===== src/rtl/mem_bus_arbiter.sv =====
// Round-robin arbiter sharing one Avalon-style memory bus between the fetch and data ports.
// Bus strobes are registered and held across waitrequest; a watchdog aborts stalled accesses.
module mem_bus_arbiter #(
    parameter int unsigned TIMEOUT_CYCLES = 255
) (
    input  logic        clk,
    input  logic        reset_n,
    input  logic        i_req,
    input  logic [31:0] i_addr,
    output logic [31:0] i_rdata,
    output logic        i_ack,
    output logic        i_err,
    input  logic        d_req,
    input  logic        d_we,
    input  logic [31:0] d_addr,
    input  logic [31:0] d_wdata,
    input  logic [3:0]  d_byteenable,
    output logic [31:0] d_rdata,
    output logic        d_ack,
    output logic        d_err,
    output logic [31:0] address,
    output logic        read,
    output logic        write,
    output logic [31:0] writedata,
    output logic [3:0]  byteenable,
    input  logic        waitrequest,
    input  logic [31:0] readdata
);
    localparam int unsigned CntW = (TIMEOUT_CYCLES > 0) ? $clog2(TIMEOUT_CYCLES + 1) : 1;
    localparam logic [CntW-1:0] WdLimit = CntW'(TIMEOUT_CYCLES);
    localparam logic OwnerI = 1'b0;
    localparam logic OwnerD = 1'b1;

    typedef enum logic [1:0] {StIdle, StBus, StResp} state_e;

    state_e          state_q, state_d;
    logic            owner_q, owner_d;
    logic            last_q, last_d;
    logic [31:0]     address_q, address_d;
    logic [31:0]     writedata_q, writedata_d;
    logic [31:0]     rdata_q, rdata_d;
    logic [3:0]      byteenable_q, byteenable_d;
    logic            read_q, read_d;
    logic            write_q, write_d;
    logic            err_q, err_d;
    logic [CntW-1:0] wd_cnt_q, wd_cnt_d;
    logic            grant_fetch, grant_data;

    always_comb begin
        state_d      = state_q;
        owner_d      = owner_q;
        last_d       = last_q;
        address_d    = address_q;
        writedata_d  = writedata_q;
        rdata_d      = rdata_q;
        byteenable_d = byteenable_q;
        read_d       = read_q;
        write_d      = write_q;
        err_d        = err_q;
        wd_cnt_d     = wd_cnt_q;
        grant_fetch  = 1'b0;
        grant_data   = 1'b0;

        unique case (state_q)
            StIdle: begin
                // On a tie the requester that was not served last wins.
                grant_fetch = i_req & (~d_req | (last_q == OwnerD));
                grant_data  = d_req & (~i_req | (last_q == OwnerI));
                if (grant_fetch) begin
                    state_d      = StBus;
                    owner_d      = OwnerI;
                    address_d    = i_addr & 32'hffff_fffc;
                    writedata_d  = '0;
                    byteenable_d = 4'b1111;
                    read_d       = 1'b1;
                    write_d      = 1'b0;
                end else if (grant_data) begin
                    state_d      = StBus;
                    owner_d      = OwnerD;
                    address_d    = d_addr & 32'hffff_fffc;
                    writedata_d  = d_wdata;
                    byteenable_d = d_byteenable;
                    read_d       = ~d_we;
                    write_d      = d_we;
                end
                rdata_d  = '0;
                err_d    = 1'b0;
                wd_cnt_d = '0;
            end
            StBus: begin
                if (!waitrequest) begin
                    rdata_d = read_q ? readdata : '0;
                    read_d  = 1'b0;
                    write_d = 1'b0;
                    state_d = StResp;
                end else if ((TIMEOUT_CYCLES != 0) && (wd_cnt_q == WdLimit)) begin
                    rdata_d = '0;
                    err_d   = 1'b1;
                    read_d  = 1'b0;
                    write_d = 1'b0;
                    state_d = StResp;
                end else if (TIMEOUT_CYCLES != 0) begin
                    wd_cnt_d = wd_cnt_q + 1'b1;
                end
            end
            StResp: begin
                last_d  = owner_q;
                state_d = StIdle;
            end
            default: state_d = StIdle;
        endcase
    end

    always_ff @(posedge clk) begin
        if (!reset_n) begin
            state_q      <= StIdle;
            owner_q      <= OwnerI;
            last_q       <= OwnerD;
            address_q    <= '0;
            writedata_q  <= '0;
            rdata_q      <= '0;
            byteenable_q <= '0;
            read_q       <= 1'b0;
            write_q      <= 1'b0;
            err_q        <= 1'b0;
            wd_cnt_q     <= '0;
        end else begin
            state_q      <= state_d;
            owner_q      <= owner_d;
            last_q       <= last_d;
            address_q    <= address_d;
            writedata_q  <= writedata_d;
            rdata_q      <= rdata_d;
            byteenable_q <= byteenable_d;
            read_q       <= read_d;
            write_q      <= write_d;
            err_q        <= err_d;
            wd_cnt_q     <= wd_cnt_d;
        end
    end

    assign address    = address_q;
    assign read       = read_q;
    assign write      = write_q;
    assign writedata  = writedata_q;
    assign byteenable = byteenable_q;

    assign i_ack   = (state_q == StResp) && (owner_q == OwnerI);
    assign d_ack   = (state_q == StResp) && (owner_q == OwnerD);
    assign i_err   = i_ack & err_q;
    assign d_err   = d_ack & err_q;
    assign i_rdata = i_ack ? rdata_q : '0;
    assign d_rdata = d_ack ? rdata_q : '0;

endmodule


===== config.mk =====
export PLATFORM = ihp-sg13g2
export DESIGN_NAME = mem_bus_arbiter
export DESIGN_NICKNAME = d
export VERILOG_FILES = /design/src/rtl/mem_bus_arbiter.sv
export SDC_FILE = /design/constraint.sdc
export NUM_CORES = 1
export LEC_CHECK = 0
export CORE_MARGIN = 25
export CORE_UTILIZATION = 60
export DETAILED_ROUTE_END_ITERATION = 8
export DONT_BUFFER_PORTS = 1
export GPL_TIMING_DRIVEN = 0
export PLACE_DENSITY = 0.87
export SLEW_MARGIN = 0
export SYNTH_ARGS = -nofsm -noshare
export SYNTH_HDL_FRONTEND = slang
export SYNTH_SLANG_ARGS = --single-unit

===== constraint.sdc =====
create_clock -name clk -period 1.6 [get_ports clk]
set_input_delay 0.16 -clock clk [delete_from_list [all_inputs] [get_ports clk]]
set_output_delay 0.16 -clock clk [all_outputs]
set_load 0.005 [all_outputs]

==> results of run 1 <==
## flip-flops by register name, summed over array words and instances, names as in the netlist
| signal | flops |
|---|---|
| last_q | 1 |
| read | 1 |
| byteenable | 4 |
| writedata | 32 |
| owner_q | 1 |
| state_q | 2 |
| err_q | 1 |
| rdata_q | 32 |
| wd_cnt_q | 8 |
| write | 1 |
| address | 30 |
## synthesized netlist by cell type, drive strengths merged, types with 4 or more instances
| cell type | count | share of area (%) |
|---|---|---|
| buf | 73 | 8.3 |
| nand2 | 36 | 2.3 |
| and2 | 67 | 5.3 |
| mux2 | 32 | 5.1 |
| and3 | 32 | 3.5 |
| inv | 46 | 2.2 |
| o21ai | 101 | 8.0 |
| nand3 | 39 | 3.1 |
| dfrbpq | 113 | 48 |
| nor3 | 38 | 3.1 |
| a21oi | 50 | 4.0 |
| and4 | 4 | 0.51 |
| nor2 | 73 | 4.7 |
## area by class of cell
| cell class | instances | area, µm² | share of cell area (%) |
|---|---|---|---|
| Buffer | 71 | 1010 | 6.20 |
| Clock buffer | 49 | 856 | 5.29 |
| Clock inverter | 15 | 81.6 | 0.504 |
| Inverter | 46 | 252 | 1.56 |
| Multi-Input combinational cell | 488 | 4760 | 29.4 |
| Sequential cell | 113 | 5540 | 34.2 |
| Tie cell | 115 | 835 | 5.15 |
| Timing Repair Buffer | 203 | 2870 | 17.7 |
## final timing paths
| check | cells past startpoint | end | slack [ns] | startpoint |
|---|---|---|---|---|
| setup / recovery | 8 | i_rdata[23] | -0.02 | state_q[0] |
| hold / removal | 4 | read | 0.05 | d_req |
| setup reg to reg | 10 | address[27] | 0.08 | state_q[0] |
| hold reg to reg | 2 | rdata_q[28] | 0.32 | rdata_q[28] |
## cells by family after synthesis
family | synth area share (%)
AO/OA/AOI/OAI | 12.7
XOR/XNOR | 0.126
buffers and inverters | 10.5
flip-flops | 48.2
multiplexers | 5.06
other | 0.126
AND/OR/NAND/NOR | 23.3
## layer usage
layer | global-route usage, % | vias up | share of wire (%)
Metal1 | - | 3132 | -
Metal2 | 39.6 | 3458 | 51
Metal3 | 19.4 | 668 | 37
Metal4 | 2.73 | 16 | 12
Metal5 | 0 | - | 0.19
## metrics by stage
step	std cells	util, %	area, µm²	power (mW)
final	1100	86.4	16200	7.55
after floorplan	835	-	12300	4.57
after CTS	1095	84.8	15900	7.36
after detailed placement	894	67.9	12700	4.76
after global routing	1100	86.4	16200	7.77
after global placement	835	65.6	12300	4.69
## worst min-delay path, stage by stage
cell and delay (ns):
nor3_1 0.03, or2_1 0.11, a221oi_1 0.08, nor3_2 0.05
## report_power, final
part | switching (mW) | internal (mW)
sequential | 0.105 | 4.01
clock | 0.986 | 1.51
combinational | 0.457 | 0.486
## timing repair
| action | 4_1_cts | 5_1_grt |
|---|---|---|
| gates resized for setup | 13 | 35 |
| endpoints found under the hold margin | 103 | 0 |
| pin swaps | 1 | 2 |
| setup buffers | 6 | 6 |
| hold buffers | 131 | 0 |
| endpoints found under the setup margin | 82 | 70 |
==> results_dict.tcl, run 1 <==
set metrics [dict create \
    taps 0 \
    grt_max_degree 17 \
    drc 0 \
    p_leak_nw 334 \
    period_needed_ns 1.62 \
    ios 276 \
    fin_ws_ns -0.0194 \
    place_hpwl_mm 25.3 \
    dieHeight_um 188 \
    port_buffers 0 \
    violations "fanout limit, setup timing" \
    crit_fanout 8 \
    slew_violations 0 \
    metal2Wirelength_mm 20.8 \
    drtAntennaViolNets 0 \
    core.rowCount 36 \
    syn-cell-area_um2 11500 \
    max_slew_margin_pct 89.9 \
    start_kind "register" \
    grt_pass1_wl_mm 58.3 \
    syn_inst 722 \
    ys_types 30 \
    die_w_um 188 \
    cpMaxStageDelayCell "dfrbpq_2" \
    via_per_inst 6.61 \
    vdd_drop_max_uv 5920 \
    area_delta_synth_final_pct 41.1 \
    vias 7274 \
    final-setup-viol-count 8 \
    layout_commonest_cell "dlygate4sd3_1" \
    firstDrtPassIters 5 \
    cts_root_buf "buf_4" \
    cp_data_required_time_ns 1.44 \
    mostFrequentLayoutCells "dlygate4sd3_1, tiehi, dfrbpq_1" \
    nFillCells 525 \
    crit_buf_inv 5 \
    ctsLongestPathBuffers 3 \
    ys_warn_count 1 \
    p_per_area_nw_per_um2 466 \
    fp.dieArea_um2 35500 \
    hold_class "in2reg" \
    final_net_count 1225 \
    synth_area_per_cell_um2 15.9 \
    wl_metal3_mm 15.3 \
    crit_chain "buf_8, buf_16, nand2b_2, nor2_2, buf_2, buf_2, buf_8, and2_1" \
    tns_ns -0.107 \
    clkSinkCount 113 \
    gp_congestion 0.611 \
    seq_area_frac_synth_pct 48.2 \
    core_area_um2 18700 \
    grt_antenna_before_repair 0 \
    cts.htree.levels 5 \
    drtIter0Drc 926 \
    wl_metal4_mm 4.88 \
    clock_latency_ns 0.43 \
    ys_ff_latch 113 \
    cts_buffers 49 \
    cp_top_family "buffers and inverters" \
    grt_pass1_vias 6914 \
    crit_type "reg2out" \
    drive_above_1_share_pct 12.0 \
    synth_ff_type "dfrbpq_1" \
    end_kind "output pin" \
    skew_ns 0.0159 \
    path_clk_slew_ns 0.04 \
    cts_tree "built" \
    antenna_cells_inserted 0 \
    wirelength_mm 41.0 \
    post_drt_wl_per_cell_um 37.3 \
    start_util_pct 61.3 \
    rsz0062_at_grt "true" \
    gr-usage-all-layers_pct 14.8 \
    drv_cap 0 \
    post-route-period-util_pct 101 \
    drv_fanout 1 \
    hold_slack_ns 0.0452 \
    slowest_delay_ns 0.19 \
    fmax_mhz 618 \
    cp.arrival_ns 1.46 \
    final_hold_viol_count 0 \
    status "complete, but fails checks" \
    tightest_slew_ns 0.252 \
    overflow 0 \
    dpl_worst_slack_ns -0.135 \
]
Note: power is estimated with default switching activity, not from simulation.
==> run 2, diff against run 1 <==
- CORE_UTILIZATION: 60 -> 30
- PLACE_DENSITY: 0.87 -> 0.41
==> results_dict.tcl, run 2 (same netlist as run 1, synthesis figures left out) <==
set metrics [dict create \
    cts_tree "built" \
    fin_ws_ns 0.0958 \
    mostFrequentLayoutCells "dlygate4sd3_1, tiehi, dfrbpq_1" \
    cts.htree.levels 5 \
    cp.arrival_ns 1.34 \
    wirelength_mm 36.1 \
    hold_path_end "address[11]" \
    final_hold_viol_count 0 \
    clkSinkCount 113 \
    final-setup-viol-count 0 \
    gp_congestion 0.604 \
    firstDrtPassIters 4 \
    cpMaxStageDelayCell "dfrbpq_2" \
    period_needed_ns 1.50 \
    slowest_delay_ns 0.19 \
    nFillCells 2261 \
    die_w_um 246 \
    drive_above_1_share_pct 12.2 \
    post_drt_wl_per_cell_um 32.9 \
    status "complete, but fails checks" \
    ctsLongestPathBuffers 3 \
    core.rowCount 51 \
    grt_pass1_wl_mm 51.9 \
    dieHeight_um 246 \
    holdCritStartpoint "i_addr[11]" \
    p_leak_nw 1430 \
    gr-usage-all-layers_pct 7.73 \
    drtIter0Drc 379 \
    tightest_slew_ns 0.286 \
    hold_slack_ns 0.0210 \
    r2r-start "state_q[0]" \
    grt_antenna_before_repair 0 \
    overflow 0 \
    core_area_um2 37600 \
    path_clk_slew_ns 0.02 \
    drc 0 \
    dpl_worst_slack_ns -0.252 \
    vdd_drop_max_uv 6290 \
    crit_type "reg2out" \
    start_kind "register" \
    final_net_count 1221 \
    port_buffers 0 \
    fp.dieArea_um2 60300 \
    grt_pass1_vias 6450 \
    taps 0 \
    hold_class "in2reg" \
    drv_fanout 1 \
    cp_data_required_time_ns 1.44 \
    crit_fanout 8 \
    via_per_inst 5.61 \
    crit_chain "buf_8, buf_16, nand2b_2, buf_8, nor2_2, buf_8, buf_16, buf_16, and2_2" \
    drtAntennaViolNets 0 \
    layout_commonest_cell "dlygate4sd3_1" \
    reg2reg_depth 10 \
    r2r_end "address[14]" \
    fmax_mhz 665 \
    ios 276 \
    postPlaceCellArea_um2 12700 \
    slew_violations 0 \
    clock_latency_ns 0.37 \
    end_kind "output pin" \
    drv_cap 0 \
    violations "fanout limit" \
    vias 6152 \
    p_per_area_nw_per_um2 546 \
    area_delta_synth_final_pct 46.0 \
    grt_max_degree 17 \
    place_hpwl_mm 28.5 \
    start_util_pct 30.6 \
    multi_input_area_um2 4750 \
    cts_root_buf "buf_8" \
    antenna_cells_inserted 0 \
    reg2reg_slack_ns 0.15 \
    design_area_um2 16800 \
    ff_latch_area_um2 5540 \
    skew_ns 0.00736 \
    final_util_pct 44.6 \
    post-route-period-util_pct 94.0 \
    cts_buffers 49 \
    max_slew_margin_pct 88.6 \
    holdPathStages 3 \
]
## run 2: final cells by class
cell class              count  area share, %
clock inverters            15          0.487
inverters                  46           1.50
tie cells                 115           4.98
multi-input cells         488           28.3
flip-flops and latches    113           33.0
clock buffers              49           8.97
repair buffers            197           16.5
plain buffers              73           6.19
## run 2: per-stage QoR
stage / std cells / power, mW / TNS (ns)
6_report: 1096 / 9.16 / 0
5_1_grt: 1096 / 9.49 / -0.0140
4_1_cts: 1088 / 9.22 / 0
3_5_place_dp: 894 / 4.78 / -5.66
3_3_place_gp: 835 / 4.73 / 0
2_1_floorplan: 835 / 4.57 / 0
## run 2: where the power goes
group / total, mW / switching (mW) / internal, mW
sequential: 4.12 / 0.0954 / 4.02
clock: 4.18 / 1.19 / 2.99
combinational: 0.866 / 0.387 / 0.479
## run 2: how the worst max path moves through the flow
stage                startpoint     endpoint  slack, ns  cells after the start
floorplan           wd_cnt_q[5]  rdata_q[26]       0.61                      7
global placement     state_q[0]  i_rdata[26]       0.43                      5
detailed placement        i_req  address[30]      -0.25                     11
CTS                  state_q[0]  d_rdata[11]      0.002                      9
global route         state_q[0]   d_rdata[8]     -0.006                      9
finish               state_q[0]  d_rdata[26]        0.1                      9
## run 2: critical path, delay by kind of cell (launching register included)
family | cells | cell delay [ns]
buf+inv | 6 | 0.49
simple gates | 3 | 0.30
flops | 1 | 0.19
## run 2: timing repair
item | CTS | global route
resized for setup | 18 | 29
hold buffers | 125 | 0
pin swaps | 2 | 2
endpoints found under the hold margin | 100 | 0
setup buffers | 5 | 6
endpoints found under the setup margin | 95 | 73
## run 2: layer usage
| metal | up-vias | wire length, µm | GRT usage [%] |
|---|---|---|---|
| Metal1 | 3131 | - | - |
| Metal2 | 2887 | 18200 | 18.1 |
| Metal3 | 134 | 16900 | 13.1 |
| Metal4 | 0 | 963 | 0.219 |
| Metal5 | - | 0 | 0 |
==> run 3, diff against run 2 <==
- clock period: 1.6 -> 1.8 ns (I/O delays scaled with it)
==> results_dict.tcl, run 3 (same netlist as run 1, synthesis figures left out) <==
set metrics [dict create \
    antenna_cells_inserted 0 \
    start_util_pct 30.6 \
    p_per_area_nw_per_um2 509 \
    vdd_drop_max_uv 3500 \
    post-route-period-util_pct 93.1 \
    firstDrtPassIters 4 \
    reg2reg_depth 10 \
    cts.htree.levels 5 \
    port_buffers 0 \
    cp.arrival_ns 1.50 \
    grt_pass1_wl_mm 50.7 \
    ios 276 \
    wirelength_mm 35.4 \
    max_slew_margin_pct 88.1 \
    gr-usage-all-layers_pct 7.59 \
    drtAntennaViolNets 0 \
    overflow 0 \
    reg2reg_slack_ns 0.22 \
    dieHeight_um 246 \
    drc 0 \
    drive_above_1_share_pct 11.4 \
    postPlaceCellArea_um2 12700 \
    period_needed_ns 1.68 \
    skew_ns 0.00840 \
    nFillCells 2321 \
    drtIter0Drc 309 \
    cts_root_buf "buf_8" \
    clkSinkCount 113 \
    grt_pass1_vias 6273 \
    crit_type "reg2out" \
    holdCritStartpoint "i_addr[31]" \
    r2r_end "address[30]" \
    tightest_slew_ns 0.299 \
    taps 0 \
    final-setup-viol-count 0 \
    fmax_mhz 596 \
    path_clk_slew_ns 0.03 \
    area_delta_synth_final_pct 38.1 \
    cts_buffers 49 \
    cts_tree "built" \
    rsz0062_at_grt "false" \
    start_kind "register" \
    cp_data_required_time_ns 1.62 \
    r2r-start "state_q[1]" \
    holdPathStages 3 \
    drv_cap 0 \
    post_drt_wl_per_cell_um 33.6 \
    core.rowCount 51 \
    core_area_um2 37600 \
    mostFrequentLayoutCells "dfrbpq_1, tiehi, o21ai_1" \
    via_per_inst 5.67 \
    crit_fanout 8 \
    violations "fanout limit" \
    end_kind "output pin" \
    status "complete, but fails checks" \
    ctsLongestPathBuffers 3 \
    final_net_count 1178 \
    place_hpwl_mm 28.5 \
    grt_antenna_before_repair 0 \
    gp_congestion 0.604 \
    fp.dieArea_um2 60300 \
    slew_violations 0 \
    design_area_um2 15900 \
    hold_slack_ns 0.0246 \
    drv_fanout 1 \
    clock_latency_ns 0.37 \
    grt_max_degree 17 \
    die_w_um 246 \
    vias 5972 \
    hold_path_end "address[31]" \
    p_leak_nw 1470 \
    hold_class "in2reg" \
    final_hold_viol_count 0 \
]
==> run 3: cell count changes in the layout (fill, tap and decap cells not counted), sizes merged <==
cell         previous run  this run
buf                   194       186
dlygate4sd3           125        90
==> run 3: layout make-up <==
class | count | area [µm²] | area share (%)
clock buffer | 49 | 1500 | 9.49
inverter | 46 | 252 | 1.59
tie | 115 | 835 | 5.26
multi-input combinational | 488 | 4730 | 29.8
clock inverter | 15 | 81.6 | 0.515
buffer | 73 | 954 | 6.02
sequential | 113 | 5540 | 34.9
timing repair buffer | 154 | 1960 | 12.4
==> run 3: layer usage <==
layer,global-route usage [%],routed length [µm],vias up
Metal1,-,-,3042
Metal2,17.4,17700,2804
Metal3,13.1,17000,126
Metal4,0.155,678,0
Metal5,0,0,-
==> run 3: critical path, cell delays in order (launching register included) <==
cell	delay (ns)
dfrbpq_1	0.19
buf_4	0.09
buf_2	0.12
nand2b_2	0.14
nor2_2	0.10
buf_2	0.13
buf_2	0.10
buf_4	0.13
and2_1	0.13
==> run 3: repair_timing <==
action / in CTS / in global routing
hold endpoints to repair: 80 / 3
resized for setup: 4 / 7
pin swaps: 1 / 1
gates cloned: 0 / 0
endpoints found under the setup margin: 30 / 50
setup buffers: 2 / 1
hold buffers: 86 / 4
==> run 3: worst max-delay path by stage <==
stage	start	slack [ns]	cells past startpoint	to
final	state_q[0]	0.12	8	i_rdata[26]
after global placement	state_q[0]	0.61	5	i_rdata[26]
after detailed placement	i_req	-0.07	11	address[30]
after CTS	state_q[0]	0.005	8	d_rdata[26]
after floorplan	wd_cnt_q[5]	0.81	7	rdata_q[26]
after global routing	state_q[0]	0.004	8	d_rdata[26]
==> run 3: power breakdown <==
group / total (mW) / switching (mW) / internal, mW
Clock: 3.72 / 1.06 / 2.65
Sequential: 3.66 / 0.0840 / 3.57
Combinational: 0.696 / 0.332 / 0.364
Total: 8.07 / 1.48 / 6.59
==> run 3: metrics by stage <==
stage                     total power, mW  instances  TNS [ns]  util, %  setup slack (ns)
after floorplan                      4.06        835         0        -             0.812
after global placement               4.20        835         0     32.7             0.609
after detailed placement             4.25        894    -0.234     33.9           -0.0718
after CTS                            8.13       1046         0     41.9           0.00457
after global routing                 8.35       1053         0     42.2           0.00397
final                                8.07       1053         0     42.2             0.123
